$ cat src/rtl/jpeg_bitstream_packer.sv
// JPEG entropy-coded segment packer: MSB-first bit packing,
// 0xFF/0x00 byte stuffing and 1-bit padding on flush.
module jpeg_bitstream_packer #(
  parameter int CODE_WIDTH = 16,
  parameter int ACC_WIDTH  = 32
) (
  input  logic                  clock,
  input  logic                  reset_n,
  input  logic                  code_valid,
  output logic                  code_ready,
  input  logic [CODE_WIDTH-1:0] code_bits,
  input  logic [4:0]            code_length,
  input  logic                  flush,
  output logic                  flush_done,
  output logic                  byte_valid,
  input  logic                  byte_ready,
  output logic [7:0]            byte_data,
  output logic [5:0]            fill_level
);

  localparam logic [1:0] S_RUN   = 2'd0;
  localparam logic [1:0] S_DRAIN = 2'd1;
  localparam logic [1:0] S_WAIT  = 2'd2;

  localparam logic [5:0] ACC_BITS = 6'(ACC_WIDTH);
  localparam logic [5:0] RDY_MAX  = 6'(ACC_WIDTH - CODE_WIDTH);
  localparam logic [4:0] LEN_MAX  = 5'(CODE_WIDTH);

  logic [ACC_WIDTH-1:0]  acc_q, acc_d;
  logic [5:0]            cnt_q, cnt_d;
  logic                  bv_q, bv_d;
  logic [7:0]            bd_q, bd_d;
  logic                  stuff_q, stuff_d;
  logic [1:0]            state_q, state_d;

  logic [4:0]            len;
  logic [CODE_WIDTH-1:0] mask;
  logic [ACC_WIDTH-1:0]  ext;
  logic [5:0]            sh;
  logic                  out_free;
  logic [7:0]            top;

  always_comb begin
    len  = (code_length > LEN_MAX) ? LEN_MAX
                                   : code_length;
    mask = ~({CODE_WIDTH{1'b1}} << len);
    ext  = ACC_WIDTH'(code_bits & mask);
    top  = acc_q[ACC_WIDTH-1 -: 8];

    code_ready = (state_q == S_RUN) &&
                 (cnt_q <= RDY_MAX);
    out_free   = !bv_q || byte_ready;
    flush_done = 1'b0;

    acc_d   = acc_q;
    cnt_d   = cnt_q;
    bv_d    = bv_q && !byte_ready;
    bd_d    = bd_q;
    stuff_d = stuff_q;
    state_d = state_q;
    sh      = '0;

    // a pending stuff byte always wins so 0x00 trails 0xFF
    if (out_free) begin
      if (stuff_q) begin
        bv_d    = 1'b1;
        bd_d    = 8'h00;
        stuff_d = 1'b0;
      end else if (cnt_q >= 6'd8) begin
        bv_d    = 1'b1;
        bd_d    = top;
        acc_d   = acc_q << 8;
        cnt_d   = cnt_q - 6'd8;
        stuff_d = (top == 8'hFF);
      end
    end

    // append after the byte load so offset uses updated count
    if (code_valid && code_ready && len != 5'd0) begin
      sh    = ACC_BITS - cnt_d - {1'b0, len};
      acc_d = acc_d | (ext << sh);
      cnt_d = cnt_d + {1'b0, len};
    end

    unique case (1'b1)
      state_q == S_RUN: begin
        if (flush && code_ready)
          state_d = S_DRAIN;
      end
      state_q == S_DRAIN: begin
        if (cnt_q == 6'd0) begin
          state_d = S_WAIT;
        end else if (cnt_q < 6'd8) begin
          acc_d[ACC_WIDTH-1 -: 8] =
            top | (8'hFF >> cnt_q[2:0]);
          cnt_d = 6'd8;
        end
      end
      state_q == S_WAIT: begin
        if (!stuff_q && out_free) begin
          flush_done = 1'b1;
          state_d    = S_RUN;
        end
      end
      default: state_d = S_RUN;
    endcase
  end

  always_ff @(posedge clock or negedge reset_n) begin
    if (!reset_n) begin
      acc_q   <= '0;
      cnt_q   <= '0;
      bv_q    <= 1'b0;
      bd_q    <= 8'h00;
      stuff_q <= 1'b0;
      state_q <= S_RUN;
    end else begin
      acc_q   <= acc_d;
      cnt_q   <= cnt_d;
      bv_q    <= bv_d;
      bd_q    <= bd_d;
      stuff_q <= stuff_d;
      state_q <= state_d;
    end
  end

  assign byte_valid = bv_q;
  assign byte_data  = bd_q;
  assign fill_level = cnt_q;

endmodule

$ cat config.mk
export PLATFORM = ihp-sg13g2
export DESIGN_NAME = jpeg_bitstream_packer
export DESIGN_NICKNAME = d
export VERILOG_FILES = /design/src/rtl/jpeg_bitstream_packer.sv
export SDC_FILE = /design/constraint.sdc
export NUM_CORES = 1
export LEC_CHECK = 0
export BUFFER_PORTS_ARGS = -buffer_cell sg13g2_buf_2
export CAP_MARGIN = 10
export CORE_ASPECT_RATIO = 1.75
export CORE_UTILIZATION = 35
export CTS_CLUSTER_DIAMETER = 200
export CTS_CLUSTER_SIZE = 4
export DETAILED_ROUTE_END_ITERATION = 6
export GPL_TIMING_DRIVEN = 0
export MAX_ROUTING_LAYER = Metal4
export PLACE_DENSITY = 0.48
export SETUP_SLACK_MARGIN = 0.3
export SLEW_MARGIN = 20
export SYNTH_ARGS = -nofsm -noshare
export SYNTH_HDL_FRONTEND = slang
export SYNTH_SLANG_ARGS = --single-unit
$ cat constraint.sdc
create_clock -name clock -period 3.9 [get_ports clock]
set_clock_uncertainty 0.2 [all_clocks]
set_input_delay 0.39 -clock clock [delete_from_list [all_inputs] [get_ports clock]]
set_output_delay 0.39 -clock clock [all_outputs]
set_load 0.03 [all_outputs]
[Yosys cells after proc, flatten, opt, wreduce, memory -nomap -nowiden]
Cells that the tools add are included.
Word-level totals
  word-level logic and storage cells: 71
  output and inout bits: 17
  input port bits: 26
  register bits: 50
Cells by class
  add/subtract/negate cells: 4
  equality and inequality tests: 6
  bitwise gates (word level): 4
  shift-type cells: 3
  reduce and logical (&&, ||, !) cells: 16
  mux-type cells: 28
  magnitude comparators: 4
Operator list (number)
  $mux W32: 4
  $mux W6: 7
  $mux W8: 5
  $or A32 B32 Y32: 1
  $shl A16 B6 Y32: 1
  $and A16 B16 Y16: 1
  $not A16 Y16: 1
  $shl A16 B5 Y16 const A: 1
  $eq A8 B8 Y1 const B: 1
  $or A8 B8 Y8: 1
  $shr A8 B3 Y8 const A: 1
  $mux W1: 7
  $add A6 B5 Y6: 1
  $ge A6 B4 Y1 const B: 1
  $le A6 B5 Y1 const B: 1
  $logic_and A1 B1 Y1: 6
  $logic_not A6 Y1: 1
  $lt A6 B4 Y1 const B: 1
  $mux W2: 3
  $ne A2 B1 Y1 const B: 3
  $pmux W2 S3: 1
  $sub A6 B4 Y6 const B: 1
  $sub A6 B5 Y6: 1
  $sub A6 B6 Y6 const A: 1
  11 further kinds: 13

[Logic depth before layout (Yosys ltp)]
Gate-level depths: netlist of run 1.
  word-level depth: 12
  mapped depth: 14
  depth with buffers taken out: 9

[Worst setup path before layout of run 1]
Ideal clock, no wire load.
  kind: reg2reg
  start point: register cnt_q[2], in the netlist fill_level[2]
  end point: register acc_q[26]
  setup slack: 1757 ps
  stages on the path, launching flop included: 14
  period minus slack after synthesis: 2143 ps
  buffers on the path: 4
  library setup time: 129 ps
  data arrival time: 1814 ps
  data required time: 3571 ps
  path through: dfrbpq_1 buf_8 nor4_2 nor2_2 nor4_2 and3_1 buf_8 nor2b_2 mux2_1 buf_8 and2_1 buf_8 a221oi_1 o21ai_1
RTL lines
  start: declaration: RTL line 30  | logic [5:0] cnt_q, cnt_d;
  start signal: assignment: RTL line 119  | cnt_q <= cnt_d;
  $le A6 B5 Y1 *: RTL line 51  | (cnt_q <= RDY_MAX);
  $logic_and A1 B1 Y1 *: RTL line 50  | code_ready = (state_q == S_RUN) &&
  via code_ready: RTL line 10  | output logic code_ready,
  $logic_and A1 B1 Y1 * (2 in series): RTL line 79  | if (code_valid && code_ready && len != 5'd0) begin
  $mux W32 *: RTL line 79
  $mux W8: RTL line 93  | end else if (cnt_q < 6'd8) begin
  $mux W8: RTL line 91  | if (cnt_q == 6'd0) begin
  $mux W8 *: RTL line 85  | unique case (1'b1)
  via acc_d[26]: RTL line 29  | logic [ACC_WIDTH-1:0] acc_q, acc_d;
  end signal: assignment: RTL line 111  | acc_q <= '0;
  end signal: assignment: RTL line 118  | acc_q <= acc_d;
  end: declaration: RTL line 29
Mark *: on every way through the listed nets, which the timed path passes. The rest lies on a longest branch.
A chain may end at the register's enable or synchronous reset.

[Worst setup path after layout of run 1]
  start point: input port code_length[1]
  end point: register acc_q[28]
On the way
  longest elaborated chain between the ends: 11
Ends and longest elaborated chain
  start: declaration: RTL line 12  | input logic [4:0] code_length,
  $gt A5 B5 Y1: RTL line 44  | len = (code_length > LEN_MAX) ? LEN_MAX
  $mux W5 *: RTL line 44
  $shl A16 B5 Y16: RTL line 46  | mask = ~({CODE_WIDTH{1'b1}} << len);
  $not A16 Y16: RTL line 46
  $and A16 B16 Y16: RTL line 47  | ext = ACC_WIDTH'(code_bits & mask);
  $shl A16 B6 Y32: RTL line 81  | acc_d = acc_d | (ext << sh);
  $or A32 B32 Y32: RTL line 81
  $mux W32 *: RTL line 79
  $mux W8: RTL line 93
  $mux W8: RTL line 91
  $mux W8 *: RTL line 85
  via acc_d[28]: RTL line 29
Marked as above.

==> results of run 1 <==
[power by group]
| part | internal [W] | switching [W] |
|---|---|---|
| clock | 0.000175 | 0.000136 |
| combinational | 0.000691 | 0.000932 |
| sequential | 0.000969 | 0.0000804 |
| total | 0.00183 | 0.00115 |
[state kept, by name, summed over array words and instances (netlist names)]
register	count
byte_valid	1
state_q	2
acc_q	32
byte_data	8
fill_level	6
stuff_q	1
[cell usage after synthesis (4+ instances only)]
cell / number
a22oi_1: 17
and3_1: 7
mux2_1: 29
a221oi_1: 21
dfrbpq_1: 50
nand3b_1: 5
nand2_1: 64
o21ai_1: 46
nor2_1: 39
buf_8: 12
buf_2: 10
buf_1: 17
nand3_1: 20
nand2b_1: 22
nor3_1: 15
or3_1: 7
mux4_1: 4
nand4_1: 8
nor2b_1: 11
inv_1: 27
xnor2_1: 13
a21oi_1: 30
and2_1: 23
buf_4: 8
or2_1: 8
a21o_1: 13
[worst max-delay path: cells and delay by family]
kind	cells	cell delay (ns)
buffers and inverters	7	1.02
AOI/OAI and AO/OA	4	0.58
muxes	1	0.23
and+or+nand+nor	3	0.52
[worst max-delay path by stage]
stage	end	slack (ns)	cells after the start
detailed placement	acc_q[28]	0.84	15
CTS	acc_q[28]	1.02	15
finish	acc_q[28]	0.99	15
floorplan	acc_q[26]	1.76	13
global route	acc_q[28]	0.83	15
global placement	acc_q[28]	1.32	12
[routing by layer]
layer | share of wire (%) | vias to the layer above | global-route usage [%] | wire length (µm)
Metal3 | 38 | 127 | 10.7 | 7740
Metal4 | 5.1 | 0 | 0 | 1040
Metal5 | 0 | - | - | 0
Metal2 | 57 | 2081 | 23.2 | 11600
Metal1 | - | 2154 | - | -
[stage by stage]
stage | utilization, % | cell area, µm² | total power, W | hold WS, ns
2_1_floorplan | - | 7810 | 0.00218 | 0.0616
3_3_place_gp | 37.7 | 8170 | 0.00262 | 0.0765
3_5_place_dp | 39.2 | 8490 | 0.00268 | 0.0800
4_1_cts | 40.3 | 8740 | 0.00300 | 0.0900
5_1_grt | 40.3 | 8740 | 0.00318 | 0.102
6_report | 40.3 | 8740 | 0.00298 | 0.0899
[cells by family (layout without fill, tap and decap cells)]
| group | Yosys count | in the layout |
|---|---|---|
| simple gates | 245 | 245 |
| buf+inv | 79 | 178 |
| xor+xnor | 14 | 14 |
| compound gates | 128 | 128 |
| flops | 50 | 50 |
| mux | 33 | 33 |
[area by class of cell]
| type | instances | area (µm²) |
|---|---|---|
| fillers | 1426 | 12900 |
| repair buffers | 84 | 682 |
| clock inverters | 6 | 32.7 |
| flip-flops and latches | 50 | 2450 |
| clock buffers | 9 | 212 |
| multi-input cells | 420 | 4450 |
| plain buffers | 50 | 749 |
| inverters | 29 | 161 |
==> impl_results.md, run 1 <==
* # rows at between 50 and 60
* Final HPWL DP at ~17000 µm
* Pleak at approximately 840 nW
* Crit-path max cell delay at 0.29 ns
* Min-Delay Path Depth at 2
* Vias in the first global route at 4308
* Crit-path slowest cell: nand4_1
* Xor and xnor area share after synthesis at 2.60%
* Simple-Gate Fraction of Synth Area at 28.3%
* Hold violation count in the final report at 0
* Synth Warn # at 1
* Class of the worst hold path: reg2reg
* FF-to-FF setup slack at 1.11 ns
* Syn_nets at 575
* Detailed-route DRC error count at 0
* Status: complete, no violations
* Largest net degree at the start of global routing at 9
* Die Area at 0.0344 mm²
* CP Cell Sequence: buf_2, buf_16, buf_1, nor2b_1, a21oi_1, a221oi_1, buf_4, buf_1, buf_2, buf_1, nand4_1, mux2_1, a21oi_1, a221oi_1, nor2_1
* DR pass1 iterations at 5
* Htree depth at 3
* Setup TNS at 0 ns
* Fin cells at 648
* Setup WS pre-CTS at 0.839 ns
* Initial core utilization at 36.1%
* FMAX at 0.343 GHz
* CTS root buffer: buf_8
* Post-CTS Setup Repair Bufs at 0
* Most common flop cell mapped by yosys: dfrbpq_1
* Share of post-route cells with drive strength above 1 at 14.4%
* Inserted tap cell count at 0
* Worst R2R Start: fill_level[1]
* Max-fanout violation count at 0
* Crit end category: flop
* CP max FO at 8
* Largest family of logic cells by synthesized area: simple AND/OR/NAND/NOR gates
* Final Slew Violations at 0
* Die Wd at between 100 and 150 µm
* Initial antenna violation count at 0
* First-pass GRT wire length at 31100 µm
* Final setup viols at 0
* RSZ-0062 raised after global routing: false
* TritonCTS clock tree: done
* Mux share of post-synthesis cell area at 8.69%
* Crit path required time at 3.75 ns
* Most frequent cells in the layout: 64 x nand2_1, 61 x buf_1, 50 x buf_2, 50 x dfrbpq_1, 46 x o21ai_1
* Crit path from: code_length[1]
* Synthesized flop and latch total at 50
* WL final at 20400 µm
* Final ANT Viol Nets at 0
* Routability cong. at a little over 0.6
* CP Launch Type: input pin
* Tcrit/Tclk final at between 70% and 80%
* Wirelength per Cell at about 31 µm
* Share of the synthesized area in the top cell type at between 30% and 40%
* Final setup margin at 0.989 ns
* Diode count at 0
* Clock Path Buffers at 2
* Initial drt markers at 313
* Area Overhead vs Synth at 11.9%
* Relative slew slack at between 80% and 90%
* Worst skew pair latency at about 0.18 ns
* Most common cell after layout, fill and taps aside: nand2_1
* Crit path top cell by count: buf_1
* Hold Path Sink: acc_q[7]
* Post-DR vias/cell at 6.73
* Post-Place Cells at roughly 630
* Io pins at 43
* Avg Inst Size Synth at ~14 µm²
* Via count at 4362
* Netlist cell types at 37
* GR Util All Layers at 11.3%
* Worst Tran Pin Value at 0.469 ns
* Synth area leader: dfrbpq_1
* Hold_sp: acc_q[7]
* Complex-gate fraction of the synthesized area at about 17%
* IO Port Bufs at 40
* Clock sink count at 50
* Power Dens Cells at 342 mW/mm²
* CTS clk-pin slew, worst paths at 0.03 ns
* R2r endpoint: acc_q[28]
* Synth top area cells: dfrbpq_1 31%, mux2_1 6.7%, nand2_1 5.9%
* Grt ovf at 0
* Die span in y at 233 µm
* Clock buffer count from CTS at 9
* Synthesized area at 0.00781 mm²
* Layout Nets at 670
* Max rail drop VDD at 5.41 mV
* Critical path arrival at between 2 and 3 ns
* Worst setup path class: in2reg
* Tmin final at 2.91 ns
* CTS resizes at 0
* MaxCap Viol Count at 0
* Sequential-to-total area share from yosys stat at a little under a third
* Reg2Reg Depth at 14
* Post-CTS Hold Buffers at 0
* Gate count after technology mapping at 549
* Core footprint at 0.0217 mm²
Power figures use the tool's default switching activity.
==> run 2: changes to the inputs <==
Settings changed: PLACE_DENSITY 0.48 to 0.5.
Clock period 3.9 ns to 2.5 ns, I/O delays scaled along.
==> run 2 against run 1 <==
Compared with the run above: worst hold slack worse by 0.025 ns; non-clock buffer count is 73 higher; sequential cell count stayed put; routed wire length is 8.3% higher.
==> impl_results.md, run 2 (synthesis gave the netlist of run 1 again) <==
* Core footprint at 0.0217 mm²
* Clock buffer count from CTS at 9
* Final Slew Violations at 0
* Most common cell after layout, fill and taps aside: buf_1
* Diode count at 0
* Clock Path Buffers at 2
* Wirelength per Cell at 30.6 µm
* Comb pwr share at about 60%
* Setup TNS at 0 ns
* WHS at between 0.06 and 0.07 ns
* Area Overhead vs Synth at 26.0%
* CP max FO at 3
* Tmin final at 2.42 ns
* Seq. cell area at 0.00245 mm²
* Fill count at approximately 1400
* Multi-input logic area at 0.00453 mm²
* TritonCTS clock tree: done
* Grt Metal3 use at 11.6%
* Vias in the first global route at 4730
* Detailed-route DRC error count at 0
* MaxCap Viol Count at 0
* First-pass GRT wire length at 33600 µm
* Die Area at 0.0344 mm²
* GR Util All Layers at 12.2%
* Crit path required time at around 2 ns
* Inserted tap cell count at 0
* CP Launch Type: flop
* Worst skew pair latency at ~0.18 ns
* Critical path arrival at 1.97 ns
* Crit end category: primary output
* Gr busiest metal: Metal2
* Initial antenna violation count at 0
* Class of the worst hold path: in2reg
* FMAX at 0.414 GHz
* Via count at ~4800
* # rows at 51
* Most frequent cells in the layout: 96 x buf_1, 68 x buf_2, 62 x nand2_1, 48 x dfrbpq_1, 46 x o21ai_1
* Clock sink count at 50
* Biggest register: acc_q
* Part of the power in registers at 30.7%
* Power Dens Cells at 543 mW/mm²
* Worst Tran Pin Value at around 0.50 ns
* Clk pwr share at 9.1%
* Htree depth at 3
* Final ANT Viol Nets at 0
* Final setup margin at 0.0822 ns
* DR pass1 iterations at 5
* Largest net degree at the start of global routing at 9
* Max rail drop VDD at roughly 5.8 mV
* Final setup viols at 0
* Post-CTS Hold Buffers at 0
* Final HPWL DP at around 17000 µm
* Max reg flops at 32
* Worst setup path class: reg2out
* Die span in y at roughly 230 µm
* Initial core utilization at 36.1%
* IO Port Bufs at 40
* Post-DR vias/cell at 6.62
* Hold violation count in the final report at 0
* Routability cong. at 0.654
* Metal4 usage at 0.327%
* Max-fanout violation count at 0
* Internal Power at 0.00335 W
* Relative slew slack at 80.0%
* WL final at 22100 µm
* Final core occ at about 45%
* Metal2 usage at between 20% and 30%
* Setup WS pre-CTS at -0.371 ns
* Die Wd at about 150 µm
* Pleak at 795 nW
* RSZ-0062 raised after global routing: true
* Grt ovf at 0
* Sw frac at 37.3%
* Layout Nets at 743
* Share of post-route cells with drive strength above 1 at between 20% and 30%
* Status: complete, no violations
* Initial drt markers at 379
* Post-Place Cells at 633
* Fin cells at 721
* Tcrit/Tclk final at 96.7%
* CTS clk-pin slew, worst paths at 0.03 ns
* NetSw at about 0.0020 W
* CTS root buffer: buf_8
* Io pins at 43
==> run 2: layout make-up <==
| type | count | area share (%) |
|---|---|---|
| multi-input combinational | 420 | 46.0 |
| sequential | 50 | 24.9 |
| timing repair buffer | 157 | 16.8 |
| buffer | 50 | 8.13 |
| clock buffer | 9 | 2.16 |
| inverter | 29 | 1.70 |
| clock inverter | 6 | 0.332 |
==> run 2: metrics by stage <==
stage          instance area, µm²  power (W)
3_5_place_dp                 8490    0.00419
2_1_floorplan                7810    0.00340
4_1_cts                      9480    0.00509
5_1_grt                      9840    0.00567
3_3_place_gp                 8170    0.00407
6_report                     9840    0.00535
==> run 2: worst max-delay path, cell delays in order (launching register included) <==
cell and delay, ns:
dfrbpq_2 0.20, buf_8 0.08, buf_16 0.07, nor4_2 0.19, nor2_2 0.08, nor4_2 0.13
buf_1 0.12, buf_1 0.07, buf_1 0.07, buf_1 0.07, buf_1 0.07, buf_1 0.08
buf_1 0.08, buf_1 0.07, buf_1 0.06, buf_1 0.07, buf_2 0.09, buf_8 0.07
buf_8 0.06, buf_8 0.07
==> run 2: path summary, 6_finish.rpt <==
kind / from / to / slack [ns] / cells past startpoint
min in group asynchronous: reset_n / acc_q[5] / 0.31 / 2
worst max-delay path: fill_level[1] / code_ready / 0.08 / 19
worst min-delay path: flush / state_q[0] / 0.06 / 3
worst min register to register: acc_q[7] / acc_q[7] / 0.09 / 2
worst max register to register: fill_level[1] / state_q[0] / 0.08 / 27
max in group asynchronous: reset_n / acc_q[1] / 1.19 / 4
==> run 2: power by group through the flow <==
stage	Sequential (W)	Clock (W)	Combinational, W
floorplan	0.00169	0	0.00171
global placement	0.00165	0	0.00242
detailed placement	0.00165	0	0.00254
CTS	0.00164	0.000496	0.00295
global route	0.00167	0.000524	0.00348
finish	0.00164	0.000485	0.00322
==> run 2: layer usage <==
layer   part of all wire, %  wire length, µm  up-vias
Metal2                   55            12100     2235
Metal3                   38             8300      225
Metal5                    0                0        -
Metal4                  7.6             1680        0
Metal1                    -                -     2314
==> run 2: timing repair <==
item / CTS / global route
hold endpoints to repair: 0 / 0
endpoints found under the setup margin: 32 / 40
pin swaps: 29 / 22
gates resized for setup: 47 / 32
setup buffers: 63 / 10
==> run 3: changes to the inputs <==
Settings changed: CORE_MARGIN set to 25, CTS_CLUSTER_DIAMETER 200 to not set.
Clock period 2.5 ns to 2.1 ns, I/O delays scaled along.
==> run 3 against run 2 <==
Compared with the run above: the flow now finishes with violations (negative setup slack); first-iteration DRC count is 4.5% lower; setup slack worse by 0.35 ns; sequential cell count is the same; largest cell class unchanged; design area rose by 3.4%; critical path depth increased by 7; sequential power increased by 19%; worst hold slack improved by 0.022 ns; highest routed layer unchanged.
==> impl_results.md, run 3 (synthesis gave the netlist of run 1 again) <==
* Final ANT Viol Nets at 0
* Placed cell area at between 0.008 and 0.009 mm²
* Min-Delay Path Depth at 2
* CP max FO at 3
* Layout Nets at ~750
* Worst Tran Pin Value at 0.519 ns
* Most frequent cells in the layout: 90 x buf_1, 77 x buf_2, 58 x nand2_1, 47 x dfrbpq_1, 46 x o21ai_1
* Worst setup path class: reg2reg
* R2r endpoint: state_q[0]
* IO Port Bufs at 40
* CTS root buffer: buf_8
* Inserted tap cell count at 0
* Critical path arrival at between 2 and 2.5 ns
* Core footprint at 0.0217 mm²
* Crit end category: flop
* Status: complete, but fails checks
* Class of the worst hold path: reg2reg
* Grt ovf at 0
* Initial core utilization at 36.1%
* Metal3 wire len at 8480 µm
* Die Area at just over 0.04 mm²
* FF-to-FF setup slack at -0.27 ns
* Final setup viols at 25
* Diode count at 0
* Largest net degree at the start of global routing at 9
* Setup TNS at -1.22 ns
* Wirelength per Cell at between 30 and 40 µm
* Post-Place Cells at 635
* Clock sink count at 50
* WL final at 22400 µm
* Failing checks: negative setup slack
* Clock buffer count from CTS at 9
* Tcrit/Tclk final at 113%
* Hold Path Sink: acc_q[1]
* CP Launch Type: flop
* Metal4 WL at 1770 µm
* Worst R2R Start: fill_level[3]
* Clock Path Buffers at 2
* Max reg flops at 32
* Metal2 WL at 12100 µm
* Routability cong. at 0.624
* Crit path top cell by count: buf_1
* Share of post-route cells with drive strength above 1 at 25.6%
* Final core occ at between 40% and 50%
* Crit-path max cell delay at 0.19 ns
* Max-fanout violation count at 0
* GR Util All Layers at between 10% and 20%
* Multi-input logic area at 0.00460 mm²
* Vias in the first global route at 4756
* # rows at 51
* Seq. cell area at approximately 0.0025 mm²
* Initial drt markers at ~360
* CTS clk-pin slew, worst paths at 0.03 ns
* Relative slew slack at 79.3%
* Hold violation count in the final report at 0
* Final HPWL DP at 17300 µm
* Post-DR vias/cell at 6.49
* Most common cell after layout, fill and taps aside: buf_1
* MaxCap Viol Count at 0
* Tmin final at 2.37 ns
* Fin cells at 733
* Worst skew pair latency at 0.18 ns
* Die span in y at 248 µm
* Htree depth at 3
* Via count at 4759
* First-pass GRT wire length at 33600 µm
* Detailed-route DRC error count at 0
* TritonCTS clock tree: done
* RSZ-0062 raised after global routing: true
* Setup WS pre-CTS at -0.753 ns
* Fill count at 1351
* Initial antenna violation count at 0
* Reg2Reg Depth at 26
* Power Dens Cells at 650 mW/mm²
* Post-route cell area at slightly above 0.01 mm²
* Biggest register: acc_q
* Final Slew Violations at 0
* Final setup margin at -0.265 ns
* DR pass1 iterations at 4
* Crit path required time at 1.95 ns
* Hold_sp: acc_q[1]
* Area Overhead vs Synth at 30.3%
* Crit-path slowest cell: dfrbpq_2
* Pleak at 784 nW
* FMAX at 0.423 GHz
* Die Wd at 163 µm
* Io pins at between 40 and 50
* Max rail drop VDD at around 7 mV
-- run 3: critical path: cells and delay by family (launching register included) --
family	cells	cell delay, ns
DFF	1	0.19
AOI/OAI and AO/OA	1	0.07
buffers and inverters	21	1.44
and+or+nand+nor	4	0.35
-- run 3: timing repair --
action / 4_1_cts / 5_1_grt
pin swaps: 53 / 18
endpoints found under the hold margin: 0 / 1
endpoints found under the setup margin: 46 / 41
gates resized for setup: 111 / 14
hold buffers: 0 / 1
setup buffers: 79 / 2
-- run 3: per-stage QoR --
step / hold WS, ns / power (W)
after global routing: 0.104 / 0.00699
final: 0.0864 / 0.00662
after floorplan: 0.0616 / 0.00407
after detailed placement: 0.0796 / 0.00500
after global placement: 0.0768 / 0.00486
after CTS: 0.0115 / 0.00651
-- run 3: final cells by class --
class	count	area share, %
plain buffers	50	8.35
clock buffers	10	2.16
clock inverters	6	0.321
inverters	29	1.68
multi-input cells	420	45.3
flip-flops and latches	50	24.1
repair buffers	168	18.1
-- run 3: worst max-delay path by stage --
| stage | from | endpoint | slack, ns |
|---|---|---|---|
| 2_1_floorplan | fill_level[0] | acc_q[26] | -0.02 |
| 3_3_place_gp | code_length[1] | acc_q[28] | -0.24 |
| 3_5_place_dp | code_length[0] | acc_q[28] | -0.75 |
| 4_1_cts | fill_level[3] | state_q[0] | -0.04 |
| 5_1_grt | fill_level[3] | state_q[0] | -0.39 |
| 6_report | fill_level[3] | state_q[0] | -0.27 |
-- run 3: metal layers --
metal | global-route usage (%) | up-vias | share of wire (%)
Metal1 | - | 2333 | -
Metal2 | 20.5 | 2230 | 54
Metal3 | 9.99 | 196 | 38
Metal4 | 0.676 | 0 | 7.9
Metal5 | - | - | 0
-- run 3: report_power, final --
part           switching [W]  internal, W
logic                0.00203      0.00203
clock network       0.000270     0.000330
registers           0.000148      0.00180
total                0.00245      0.00416
